**config.mk**
```make
export PLATFORM = asap7
export DESIGN_NAME = router3
export DESIGN_NICKNAME = d
export VERILOG_FILES = /design/src/rtl/router3.sv
export SDC_FILE = /design/constraint.sdc
export NUM_CORES = 1
export LEC_CHECK = 0
export BUFFER_PORTS_ARGS = -buffer_cell BUFx4_ASAP7_75t_R
export CAP_MARGIN = 20
export CORE_MARGIN = 1
export CORE_UTILIZATION = 35
export CORNER = WC
export DETAILED_ROUTE_END_ITERATION = 8
export GPL_TIMING_DRIVEN = 0
export SKIP_CTS_REPAIR_TIMING = 1
export SYNTH_ARGS = -nofsm -noshare
export SYNTH_HDL_FRONTEND = slang
export SYNTH_SLANG_ARGS = --single-unit
```
**constraint.sdc**
```tcl
# times in ps, capacitances in fF
create_clock -name clk -period 1427 [get_ports clk]
set_clock_uncertainty 10 [all_clocks]
set_input_delay 285.4 -clock clk [delete_from_list [all_inputs] [get_ports clk]]
set_output_delay 285.4 -clock clk [all_outputs]
set_load 2 [all_outputs]
```
**src/rtl/router3.sv**
```systemverilog
`default_nettype none
// ============================================================================
//  Module      : router3
//  Description : NoC tile router. Each rx port owns an input FIFO. One
//                round-robin dispatcher looks up one head flit per cycle in
//                an external routing table and moves it into a one-flit
//                holding register on the tx port that the table selects.
//                Flits whose destination index is out of range are discarded.
//  Ports       : clk, reset (sync, active-high)
//                rx_req/rx_ack/rx_data   per-port input handshake + flit
//                tx_req/tx_ack/tx_data   per-port output handshake + flit
//                table_addr/table_data   routing lookup (head flit -> port)
//                drop                    one-cycle pulse per discarded flit
//  Revision    : 1.0  initial release
// ============================================================================
module router3 #(
    parameter int ID         = -1,
    parameter int SIZE       = 8,
    parameter int PORT_COUNT = 5,
    parameter int DEPTH_LOG2 = 2,
    parameter int DIR_BITS   = 3
) (
    input  logic                       clk,
    input  logic                       reset,
    input  logic [PORT_COUNT-1:0]      rx_req,
    output logic [PORT_COUNT-1:0]      rx_ack,
    input  logic [PORT_COUNT*SIZE-1:0] rx_data,
    output logic [PORT_COUNT-1:0]      tx_req,
    input  logic [PORT_COUNT-1:0]      tx_ack,
    output logic [PORT_COUNT*SIZE-1:0] tx_data,
    output logic [SIZE-1:0]            table_addr,
    input  logic [DIR_BITS-1:0]        table_data,
    output logic                       drop
);

    localparam int                c_DEPTH = 2**DEPTH_LOG2;
    localparam int                c_PW    = $clog2(PORT_COUNT);
    localparam logic [DEPTH_LOG2:0] c_FULL = c_DEPTH[DEPTH_LOG2:0];
    localparam logic [c_PW:0]     c_PC    = PORT_COUNT[c_PW:0];
    localparam logic [DIR_BITS:0] c_PC_D  = PORT_COUNT[DIR_BITS:0];
    localparam logic [c_PW-1:0]   c_LAST  = c_PW'(PORT_COUNT - 1);

    // The router id only tags debug output, so it has no hardware meaning.
    logic w_unused_id;
    assign w_unused_id = (ID < 0);

    logic [SIZE-1:0]       w_head [PORT_COUNT];
    logic [PORT_COUNT-1:0] w_nonempty;
    logic [PORT_COUNT-1:0] w_push;
    logic [PORT_COUNT-1:0] w_pop;
    logic [PORT_COUNT-1:0] w_load;
    logic [PORT_COUNT-1:0] w_tx_busy;

    logic [c_PW-1:0]       r_rr_ptr;
    logic                  r_drop;

    // ------------------------------------------------------------------
    // Per-port input FIFOs
    // ------------------------------------------------------------------
    genvar p;
    generate
        for (p = 0; p < PORT_COUNT; p++) begin : g_port
            logic [SIZE-1:0]       r_mem [c_DEPTH];
            logic [DEPTH_LOG2-1:0] r_wptr;
            logic [DEPTH_LOG2-1:0] r_rptr;
            logic [DEPTH_LOG2:0]   r_count;

            // Ready depends only on registered occupancy: a full FIFO
            // refuses a push even when it pops on the same edge.
            assign rx_ack[p]     = (r_count != c_FULL);
            assign w_push[p]     = rx_req[p] & rx_ack[p];
            assign w_nonempty[p] = (r_count != '0);
            assign w_head[p]     = r_mem[r_rptr];

            always_ff @(posedge clk) begin
                if (reset) begin
                    r_wptr  <= '0;
                    r_rptr  <= '0;
                    r_count <= '0;
                end else begin
                    if (w_push[p]) r_wptr <= r_wptr + 1'b1;
                    if (w_pop[p])  r_rptr <= r_rptr + 1'b1;
                    case ({w_push[p], w_pop[p]})
                        2'b10:   r_count <= r_count + 1'b1;
                        2'b01:   r_count <= r_count - 1'b1;
                        default: r_count <= r_count;
                    endcase
                end
            end

            // Storage needs no reset: pointers and count define validity.
            always_ff @(posedge clk) begin
                if (w_push[p]) r_mem[r_wptr] <= rx_data[SIZE*p +: SIZE];
            end
        end
    endgenerate

    // ------------------------------------------------------------------
    // Dispatcher: first non-empty input at or after r_rr_ptr, with wrap
    // ------------------------------------------------------------------
    logic [PORT_COUNT-1:0] w_rot;
    logic                  w_found;
    logic [c_PW-1:0]       w_off;
    logic [c_PW:0]         w_sum;
    logic [c_PW-1:0]       w_sel;
    logic [c_PW-1:0]       w_sel_next;
    logic [SIZE-1:0]       w_sel_head;
    logic                  w_dest_ok;
    logic                  w_dest_busy;
    logic                  w_accept;

    // Rotating the doubled occupancy vector puts r_rr_ptr at bit 0, so the
    // lowest set bit is the distance from the pointer to the winner.
    assign w_rot = PORT_COUNT'({w_nonempty, w_nonempty} >> r_rr_ptr);
    assign w_sum = {1'b0, r_rr_ptr} + {1'b0, w_off};
    assign w_sel = (w_sum >= c_PC) ? c_PW'(w_sum - c_PC) : w_sum[c_PW-1:0];
    assign w_sel_next = (w_sel == c_LAST) ? '0 : w_sel + 1'b1;

    always_comb begin
        w_found     = 1'b0;
        w_off       = '0;
        w_sel_head  = '0;
        w_dest_busy = 1'b0;
        for (int i = PORT_COUNT - 1; i >= 0; i--) begin
            if (w_rot[i]) begin
                w_found = 1'b1;
                w_off   = c_PW'(i);
            end
        end
        for (int i = 0; i < PORT_COUNT; i++) begin
            if (w_found && (w_sel == c_PW'(i))) w_sel_head = w_head[i];
            if (table_data == DIR_BITS'(i))     w_dest_busy = w_tx_busy[i];
        end
    end

    assign table_addr = w_sel_head;
    assign w_dest_ok  = ({1'b0, table_data} < c_PC_D);
    // Invalid destinations are consumed (and dropped); valid ones only when
    // their tx slot is empty at this edge.
    assign w_accept   = w_found & (~w_dest_ok | ~w_dest_busy);

    generate
        for (p = 0; p < PORT_COUNT; p++) begin : g_ctl
            assign w_pop[p]  = w_accept & (w_sel == c_PW'(p));
            assign w_load[p] = w_found & w_dest_ok & ~w_tx_busy[p]
                             & (table_data == DIR_BITS'(p));
        end
    endgenerate

    // The pointer advances past the selected input even when it is blocked,
    // so one stalled head never starves the other inputs.
    always_ff @(posedge clk) begin
        if (reset) begin
            r_rr_ptr <= '0;
            r_drop   <= 1'b0;
        end else begin
            r_drop <= w_found & ~w_dest_ok;
            if (w_found) r_rr_ptr <= w_sel_next;
        end
    end

    assign drop = r_drop;

    // ------------------------------------------------------------------
    // Per-port tx holding registers
    // ------------------------------------------------------------------
    generate
        for (p = 0; p < PORT_COUNT; p++) begin : g_tx
            logic            r_req;
            logic [SIZE-1:0] r_data;

            // A load only happens into an empty slot, so it never competes
            // with the release below; a freed slot reloads one edge later.
            always_ff @(posedge clk) begin
                if (reset) begin
                    r_req  <= 1'b0;
                    r_data <= '0;
                end else if (w_load[p]) begin
                    r_req  <= 1'b1;
                    r_data <= w_sel_head;
                end else if (r_req && tx_ack[p]) begin
                    r_req  <= 1'b0;
                end
            end

            assign w_tx_busy[p]             = r_req;
            assign tx_req[p]                = r_req;
            assign tx_data[SIZE*p +: SIZE]  = r_data;
        end
    endgenerate

endmodule
`default_nettype wire

```
==> results of run 1 <==
[worst max-delay path by stage]
stage / cells after the start / slack [ps] / endpoint
3_5_place_dp: 16 / 177 / table_addr[0]
4_1_cts: 16 / 37 / table_addr[0]
5_1_grt: 17 / 9 / table_addr[0]
6_report: 17 / 43 / table_addr[1]
3_3_place_gp: 16 / 181 / table_addr[0]
2_1_floorplan: 16 / 313 / table_addr[0]
[placed cells by master (no fill, tap or decap), types with 19 or more instances in the layout]
master,instances
INVx1_ASAP7_75t_R,163
BUFx2_ASAP7_75t_R,94
OA211x2_ASAP7_75t_R,98
XNOR2x2_ASAP7_75t_R,19
DFFHQNx1_ASAP7_75t_R,254
AND2x2_ASAP7_75t_R,44
OR3x1_ASAP7_75t_R,24
BUFx6f_ASAP7_75t_R,46
OA21x2_ASAP7_75t_R,29
BUFx4_ASAP7_75t_R,113
NOR2x1_ASAP7_75t_R,215
AND3x1_ASAP7_75t_R,34
NAND2x1_ASAP7_75t_R,123
AO21x1_ASAP7_75t_R,244
[registers in the layout (all words and copies together) (netlist names), named ones only]
| signal | count |
|---|---|
| r_rr_ptr | 3 |
| g_port.r_wptr | 10 |
| g_tx.r_data | 40 |
| g_port.r_count | 15 |
| drop | 1 |
| g_port.r_mem | 160 |
| g_tx.r_req | 5 |
| g_port.r_rptr | 10 |
[per-layer routing]
metal / GRT usage / share of wire / vias to the layer above
M6: 0 / 0 / 0
M1: - / - / 5357
M2: 0.198 / 0.44 / 7283
M7: 0 / 0 / -
M4: 0.0152 / 0.083 / 68
M3: 0.148 / 0.46 / 599
M5: 0.0136 / 0.019 / 0
[per-stage QoR]
| stage | hold slack, ps | instance area, um2 | utilization |
|---|---|---|---|
| global route | 96.4 | 216 | 0.397 |
| floorplan | 84.9 | 192 | - |
| CTS | 90.9 | 216 | 0.397 |
| global placement | 89.8 | 208 | 0.384 |
| detailed placement | 90.9 | 208 | 0.384 |
| finish | 90.5 | 216 | 0.397 |
[worst min-delay path, delay by kind of cell, from the launching register on]
family           cells  cell delay, ps
flip-flops           1              77
AND/OR/NAND/NOR      2              44
[cells in the mapped netlist, types with 10 or more instances]
library cell          count  share of area
AO32x1_ASAP7_75t_R       19          0.012
AND4x1_ASAP7_75t_R       13         0.0069
DFFHQNx1_ASAP7_75t_R    254           0.39
OR2x2_ASAP7_75t_R        13         0.0059
BUFx2_ASAP7_75t_R        93          0.035
OA21x2_ASAP7_75t_R       29          0.015
OR3x1_ASAP7_75t_R        24          0.011
AOI21x1_ASAP7_75t_R      10         0.0061
BUFx6f_ASAP7_75t_R       46          0.035
AO21x1_ASAP7_75t_R      244           0.11
INVx1_ASAP7_75t_R       163          0.037
OAI21x1_ASAP7_75t_R      13         0.0079
AND3x1_ASAP7_75t_R       34          0.015
XNOR2x2_ASAP7_75t_R      19          0.016
AND2x2_ASAP7_75t_R       44          0.020
NAND2x1_ASAP7_75t_R     123          0.056
NOR2x1_ASAP7_75t_R      215          0.098
OA211x2_ASAP7_75t_R      98          0.060
[logic make-up after synthesis]
logic type / synth area share
AO/OA/AOI/OAI: 0.256
flip-flops: 0.386
XOR/XNOR: 0.0201
adder cells (fa/ha/maj): 0.00106
buffers and inverters: 0.110
AND/OR/NAND/NOR: 0.227
[final cells by class]
class / count / area [um2]
plain buffers: 143 / 13.8
clock buffers: 25 / 6.40
clock inverters: 4 / 0.671
fillers: 2629 / 327
inverters: 165 / 7.25
multi-input cells: 974 / 96.8
flip-flops and latches: 254 / 74.1
well taps: 172 / 5.02
repair buffers: 113 / 11.5
==> results.cfg, run 1 <==
[run_status]
outcome = finished, final reports clean

[global_routing]
maximum_number_of_pins_on_one_net_before_global_route_repair = 22
grt_pass1_wl_mm = 6.41
grt_pass1_vias = 12071
grt_remaining_overflow = 0
groute.usage.overall = 0.0772

[critical_path]
criticalPathCategory = reg2out
critical_path.max_stage_delay_ps = 96
timing.reg2reg.setup_slack_ps = 411
crit_required_ps = 1132
crit_start = r_rr_ptr[1]
endpoint_kind = output pin
crit_chain = BUFx6f > INVx2 > BUFx2 > OR5x1 > AO221x1 > AO21x1 > AO221x1 > FAx1 > INVx1 > AND2x2 > OA31x2 > OA211x2 > BUFx2 > OA21x2 > AO32x1 > AO211x2 > BUFx4
reg2regPathDepth = 18
timing.critical_path.from_type = register
reg2reg_to = g_tx[0].r_data[1]
critPathArrivalTime_ps = 1088
critical_path.max_fanout = 10
slowest_stage = DFFHQNx1_ASAP7_75t_R
worstPathBufferInverterCount = 6
worst_r2r_startpoint = r_rr_ptr[1]
timing.critical_path.max_delay_family = compound AO/OA/AOI/OAI gates

[cells_and_area]
area_growth_syn_to_layout_pct = 12.3
final_cells = 1850
drive_above_1_share = 0.308
fin_nets = 1724
total_inserted_antenna_cells = 0

[route]
wl_m4_um = 346
total_routed_length_mm = 4.19
antenna_left = 0
drc = 0
drt_iter0_drc = 253
routedWlPerCell_um = 2.27
dr_total_vias = 13307
drt-m2-wl_mm = 1.85
post_drt_via_cell_ratio = 7.19
route.m3.wl_mm = 1.92
drtPass1Iterations = 4

[synthesis]
dominantRegCellSynth = DFFHQNx1_ASAP7_75t_R
synth_area_um2 = 192
yosysWarningCount = 1
synthArstFlopShare = 0
postSynthCellCount = 1536
syn-num-nets = 1592
synth_seq_cells = 254
post_synth.cell_area_avg_um2 = 0.125
synth-seq-area-share = 0.386
synth_cell_type_count = 41

[placement]
port-buffer-count = 113
hpwlAfterDp_mm = 3.15
place.gp.congestion = 0.567
place_worst_setup_slack_ps = 177
placed_instances = 1821

[floorplan]
io-pin-count = 114
initial_utilization = 0.353
num_rows = 86
die_h_um = 25.4
floorplan.die.width_um = 25.4
placeableCoreArea_um2 = 543
fp.dieArea_um2 = 646

[sta]
worst_slack_ps = 43.2
timing.final.setup_violations = 0
unrepaired_setup_endpoints_after_global_routing = false
max_slew_margin = 0.664
period_needed_ps = 1384
min_period_over_period = 0.970
worst-slew-pin-transition_ps = 108
timing.setup.tns_ps = 0
slew_violations = 0
clock.fmax_ghz = 0.723
hold_violations = 0

[clocking]
tritoncts_clock_tree = built
clock_sinks = 254
cts.htree.levels = 1
cts_root_buf = BUFx8_ASAP7_75t_R
clkLatencyLatePin_ps = 125
tritoncts.num_buffers = 17
cts.clk_slew.worst_paths_ps = 22
cts_max_path_buffers = 3

[run]
max_cap_violations = 0

[hold_path]
hold-path-cell-count = 2
worstHoldPathType = reg2reg
worst_hold_startpoint = g_port[4].r_rptr[0]
timing.hold.worst_endpoint = g_port[4].r_rptr[0]
Power of run 1 is not shown: default switching activity piles up to over one toggle a cycle in this logic, so the estimate is an artifact.
==> run 2, diff against run 1 <==
--- a/config.mk
+++ b/config.mk
@@ -7,11 +7,14 @@
 export LEC_CHECK = 0
 export BUFFER_PORTS_ARGS = -buffer_cell BUFx4_ASAP7_75t_R
 export CAP_MARGIN = 20
+export CELL_PAD_IN_SITES_DETAIL_PLACEMENT = 0
+export CELL_PAD_IN_SITES_GLOBAL_PLACEMENT = 1
 export CORE_MARGIN = 1
 export CORE_UTILIZATION = 35
 export CORNER = WC
 export DETAILED_ROUTE_END_ITERATION = 8
 export GPL_TIMING_DRIVEN = 0
+export PLACE_DENSITY_LB_ADDON = 0.1
 export SKIP_CTS_REPAIR_TIMING = 1
 export SYNTH_ARGS = -nofsm -noshare
 export SYNTH_HDL_FRONTEND = slang
==> run 2 against run 1 <==
  * Die area unchanged
  * Highest routed layer unchanged
  * Critical path type unchanged
  * Hold slack got worse by 9.3 ps
  * Wire length increased by 7.5%
  * Global-route usage increased by 0.55 points
  * Clock-buffer cell count decreased by 2
  * Non-clock buffer count unchanged
  * Via count decreased by 1.4%
  * Critical endpoint is now table_addr[4]
==> results.cfg, run 2 (synthesis results as in run 1) <==
[route]
drtPass1Iterations = 4
antenna_left = 0
drc = 0
dr_total_vias = 13120
routedWlPerCell_um = 2.44
drt_iter0_drc = 228
post_drt_via_cell_ratio = 7.09
total_routed_length_mm = 4.51

[cells_and_area]
area_growth_syn_to_layout_pct = 11.9
fin_nets = 1724
regArea_um2 = 74.1
layout.cells.most_common = DFFHQNx1_ASAP7_75t_R
n_fill_cell = 2780
reg.largest.list = g_port.r_mem: 160 flops, g_tx.r_data: 40 flops, g_port.r_count: 15 flops
most_flop_heavy_register = g_port.r_mem
largest_reg_flops = 160
final_cell_mix = DFFHQNx1_ASAP7_75t_R (254), AO21x1_ASAP7_75t_R (244), NOR2x1_ASAP7_75t_R (215)
drive_above_1_share = 0.309
multi_input_gate_area_um2 = 96.8
total_inserted_antenna_cells = 0

[floorplan]
floorplan.die.width_um = 25.4
placeableCoreArea_um2 = 543
die_h_um = 25.4
io-pin-count = 114
num_rows = 86
initial_utilization = 0.353
fp.dieArea_um2 = 646

[sta]
timing.final.setup_violations = 0
max_slew_margin = 0.645
min_period_over_period = 0.964
period_needed_ps = 1376
clock.fmax_ghz = 0.727
unrepaired_setup_endpoints_after_global_routing = false
slew_violations = 0
timing.setup.tns_ps = 0
hold_violations = 0
worst-slew-pin-transition_ps = 114

[clocking]
tritoncts_clock_tree = built
clkLatencyLatePin_ps = 125
cts_root_buf = BUFx8_ASAP7_75t_R
tritoncts.num_buffers = 17
clock_sinks = 254
cts.htree.levels = 1
cts_max_path_buffers = 3
cts.clk_slew.worst_paths_ps = 24

[critical_path]
reg2regPathDepth = 18
timing.reg2reg.setup_slack_ps = 416
reg2reg_to = g_tx[4].r_data[2]
critical_path.max_fanout = 10
worstPathBufferInverterCount = 6
critPathArrivalTime_ps = 1080
crit_required_ps = 1132
slowest_stage = DFFHQNx1_ASAP7_75t_R
crit_chain = BUFx6f > INVx2 > BUFx2 > OR5x1 > AO221x1 > AO21x1 > AO221x1 > FAx1 > INVx1 > AND2x2 > OA31x2 > OA211x2 > BUFx2 > OA21x2 > AO32x1 > AO211x2 > BUFx4
endpoint_kind = output pin
worst_r2r_startpoint = r_rr_ptr[1]
critical_path.max_stage_delay_ps = 97
criticalPathCategory = reg2out
timing.critical_path.from_type = register
timing.critical_path.max_delay_family = compound AO/OA/AOI/OAI gates

[global_routing]
grt_pass1_vias = 12169
grt_pass1_wl_mm = 6.75
groute.usage.overall = 0.0827
grt_remaining_overflow = 0
maximum_number_of_pins_on_one_net_before_global_route_repair = 22

[placement]
port-buffer-count = 113
place.gp.congestion = 0.551
hpwlAfterDp_mm = 3.31

[run_status]
outcome = finished, final reports clean

[hold_path]
worst_hold_startpoint = g_port[0].r_rptr[1]
hold-path-cell-count = 2
worstHoldPathType = reg2reg

[run]
max_cap_violations = 0
-- run 2: cell type report --
type | count | share of cell area
tap | 172 | 0.0233
buffer | 143 | 0.0644
multi-input combinational | 974 | 0.450
inverter | 165 | 0.0338
clock inverter | 6 | 0.00333
sequential | 254 | 0.345
clock buffer | 23 | 0.0262
timing repair buffer | 113 | 0.0537
-- run 2: how the worst max path moves through the flow --
stage                 from             to  slack (ps)  cells after the start
2_1_floorplan  r_rr_ptr[1]  table_addr[0]         313                     16
3_3_place_gp   r_rr_ptr[1]  table_addr[2]         162                     16
3_5_place_dp   r_rr_ptr[1]  table_addr[1]         166                     16
4_1_cts        r_rr_ptr[1]  table_addr[1]          30                     16
5_1_grt        r_rr_ptr[1]  table_addr[1]           4                     17
6_report       r_rr_ptr[1]  table_addr[4]          51                     17
-- run 2: worst register-to-register path, stage delays in order, from the launching register on --
cell and delay [ps]:
DFFHQNx1_ASAP7_75t_R 97, BUFx6f_ASAP7_75t_R 45, INVx2_ASAP7_75t_R 19, BUFx2_ASAP7_75t_R 49, OR5x1_ASAP7_75t_R 72, AO221x1_ASAP7_75t_R 57, AO21x1_ASAP7_75t_R 37, AO221x1_ASAP7_75t_R 54
FAx1_ASAP7_75t_R 49, INVx1_ASAP7_75t_R 62, OR3x1_ASAP7_75t_R 56, OA211x2_ASAP7_75t_R 53, BUFx3_ASAP7_75t_R 39, NAND2x1_ASAP7_75t_R 38, BUFx3_ASAP7_75t_R 52, AO32x1_ASAP7_75t_R 55
AO211x2_ASAP7_75t_R 65, OA211x2_ASAP7_75t_R 58, BUFx6f_ASAP7_75t_R 24
-- run 2: routing by layer --
metal / part of all wire / GRT usage / up-vias / routed length [um]
M6: 0 / 0 / 0 / 0
M7: 0 / 0 / - / 0
M1: - / - / 5357 / -
M2: 0.44 / 0.201 / 7196 / 1990
M3: 0.48 / 0.167 / 465 / 2150
M4: 0.055 / 0.0172 / 102 / 249
M5: 0.025 / 0.0141 / 0 / 111
-- run 2: through the flow --
stage          utilization  instance area (um2)  cells  hold WS, ps  setup slack, ps
3_5_place_dp         0.384                  208   1821         90.2              166
3_3_place_gp         0.384                  208   1821         89.8              162
4_1_cts              0.396                  215   1850         83.6             30.4
5_1_grt              0.396                  215   1850         87.7             3.76
6_report             0.396                  215   1850         81.1             51.2
2_1_floorplan            -                  192   1536         84.9              313
Power of run 2 is left out for the same reason.
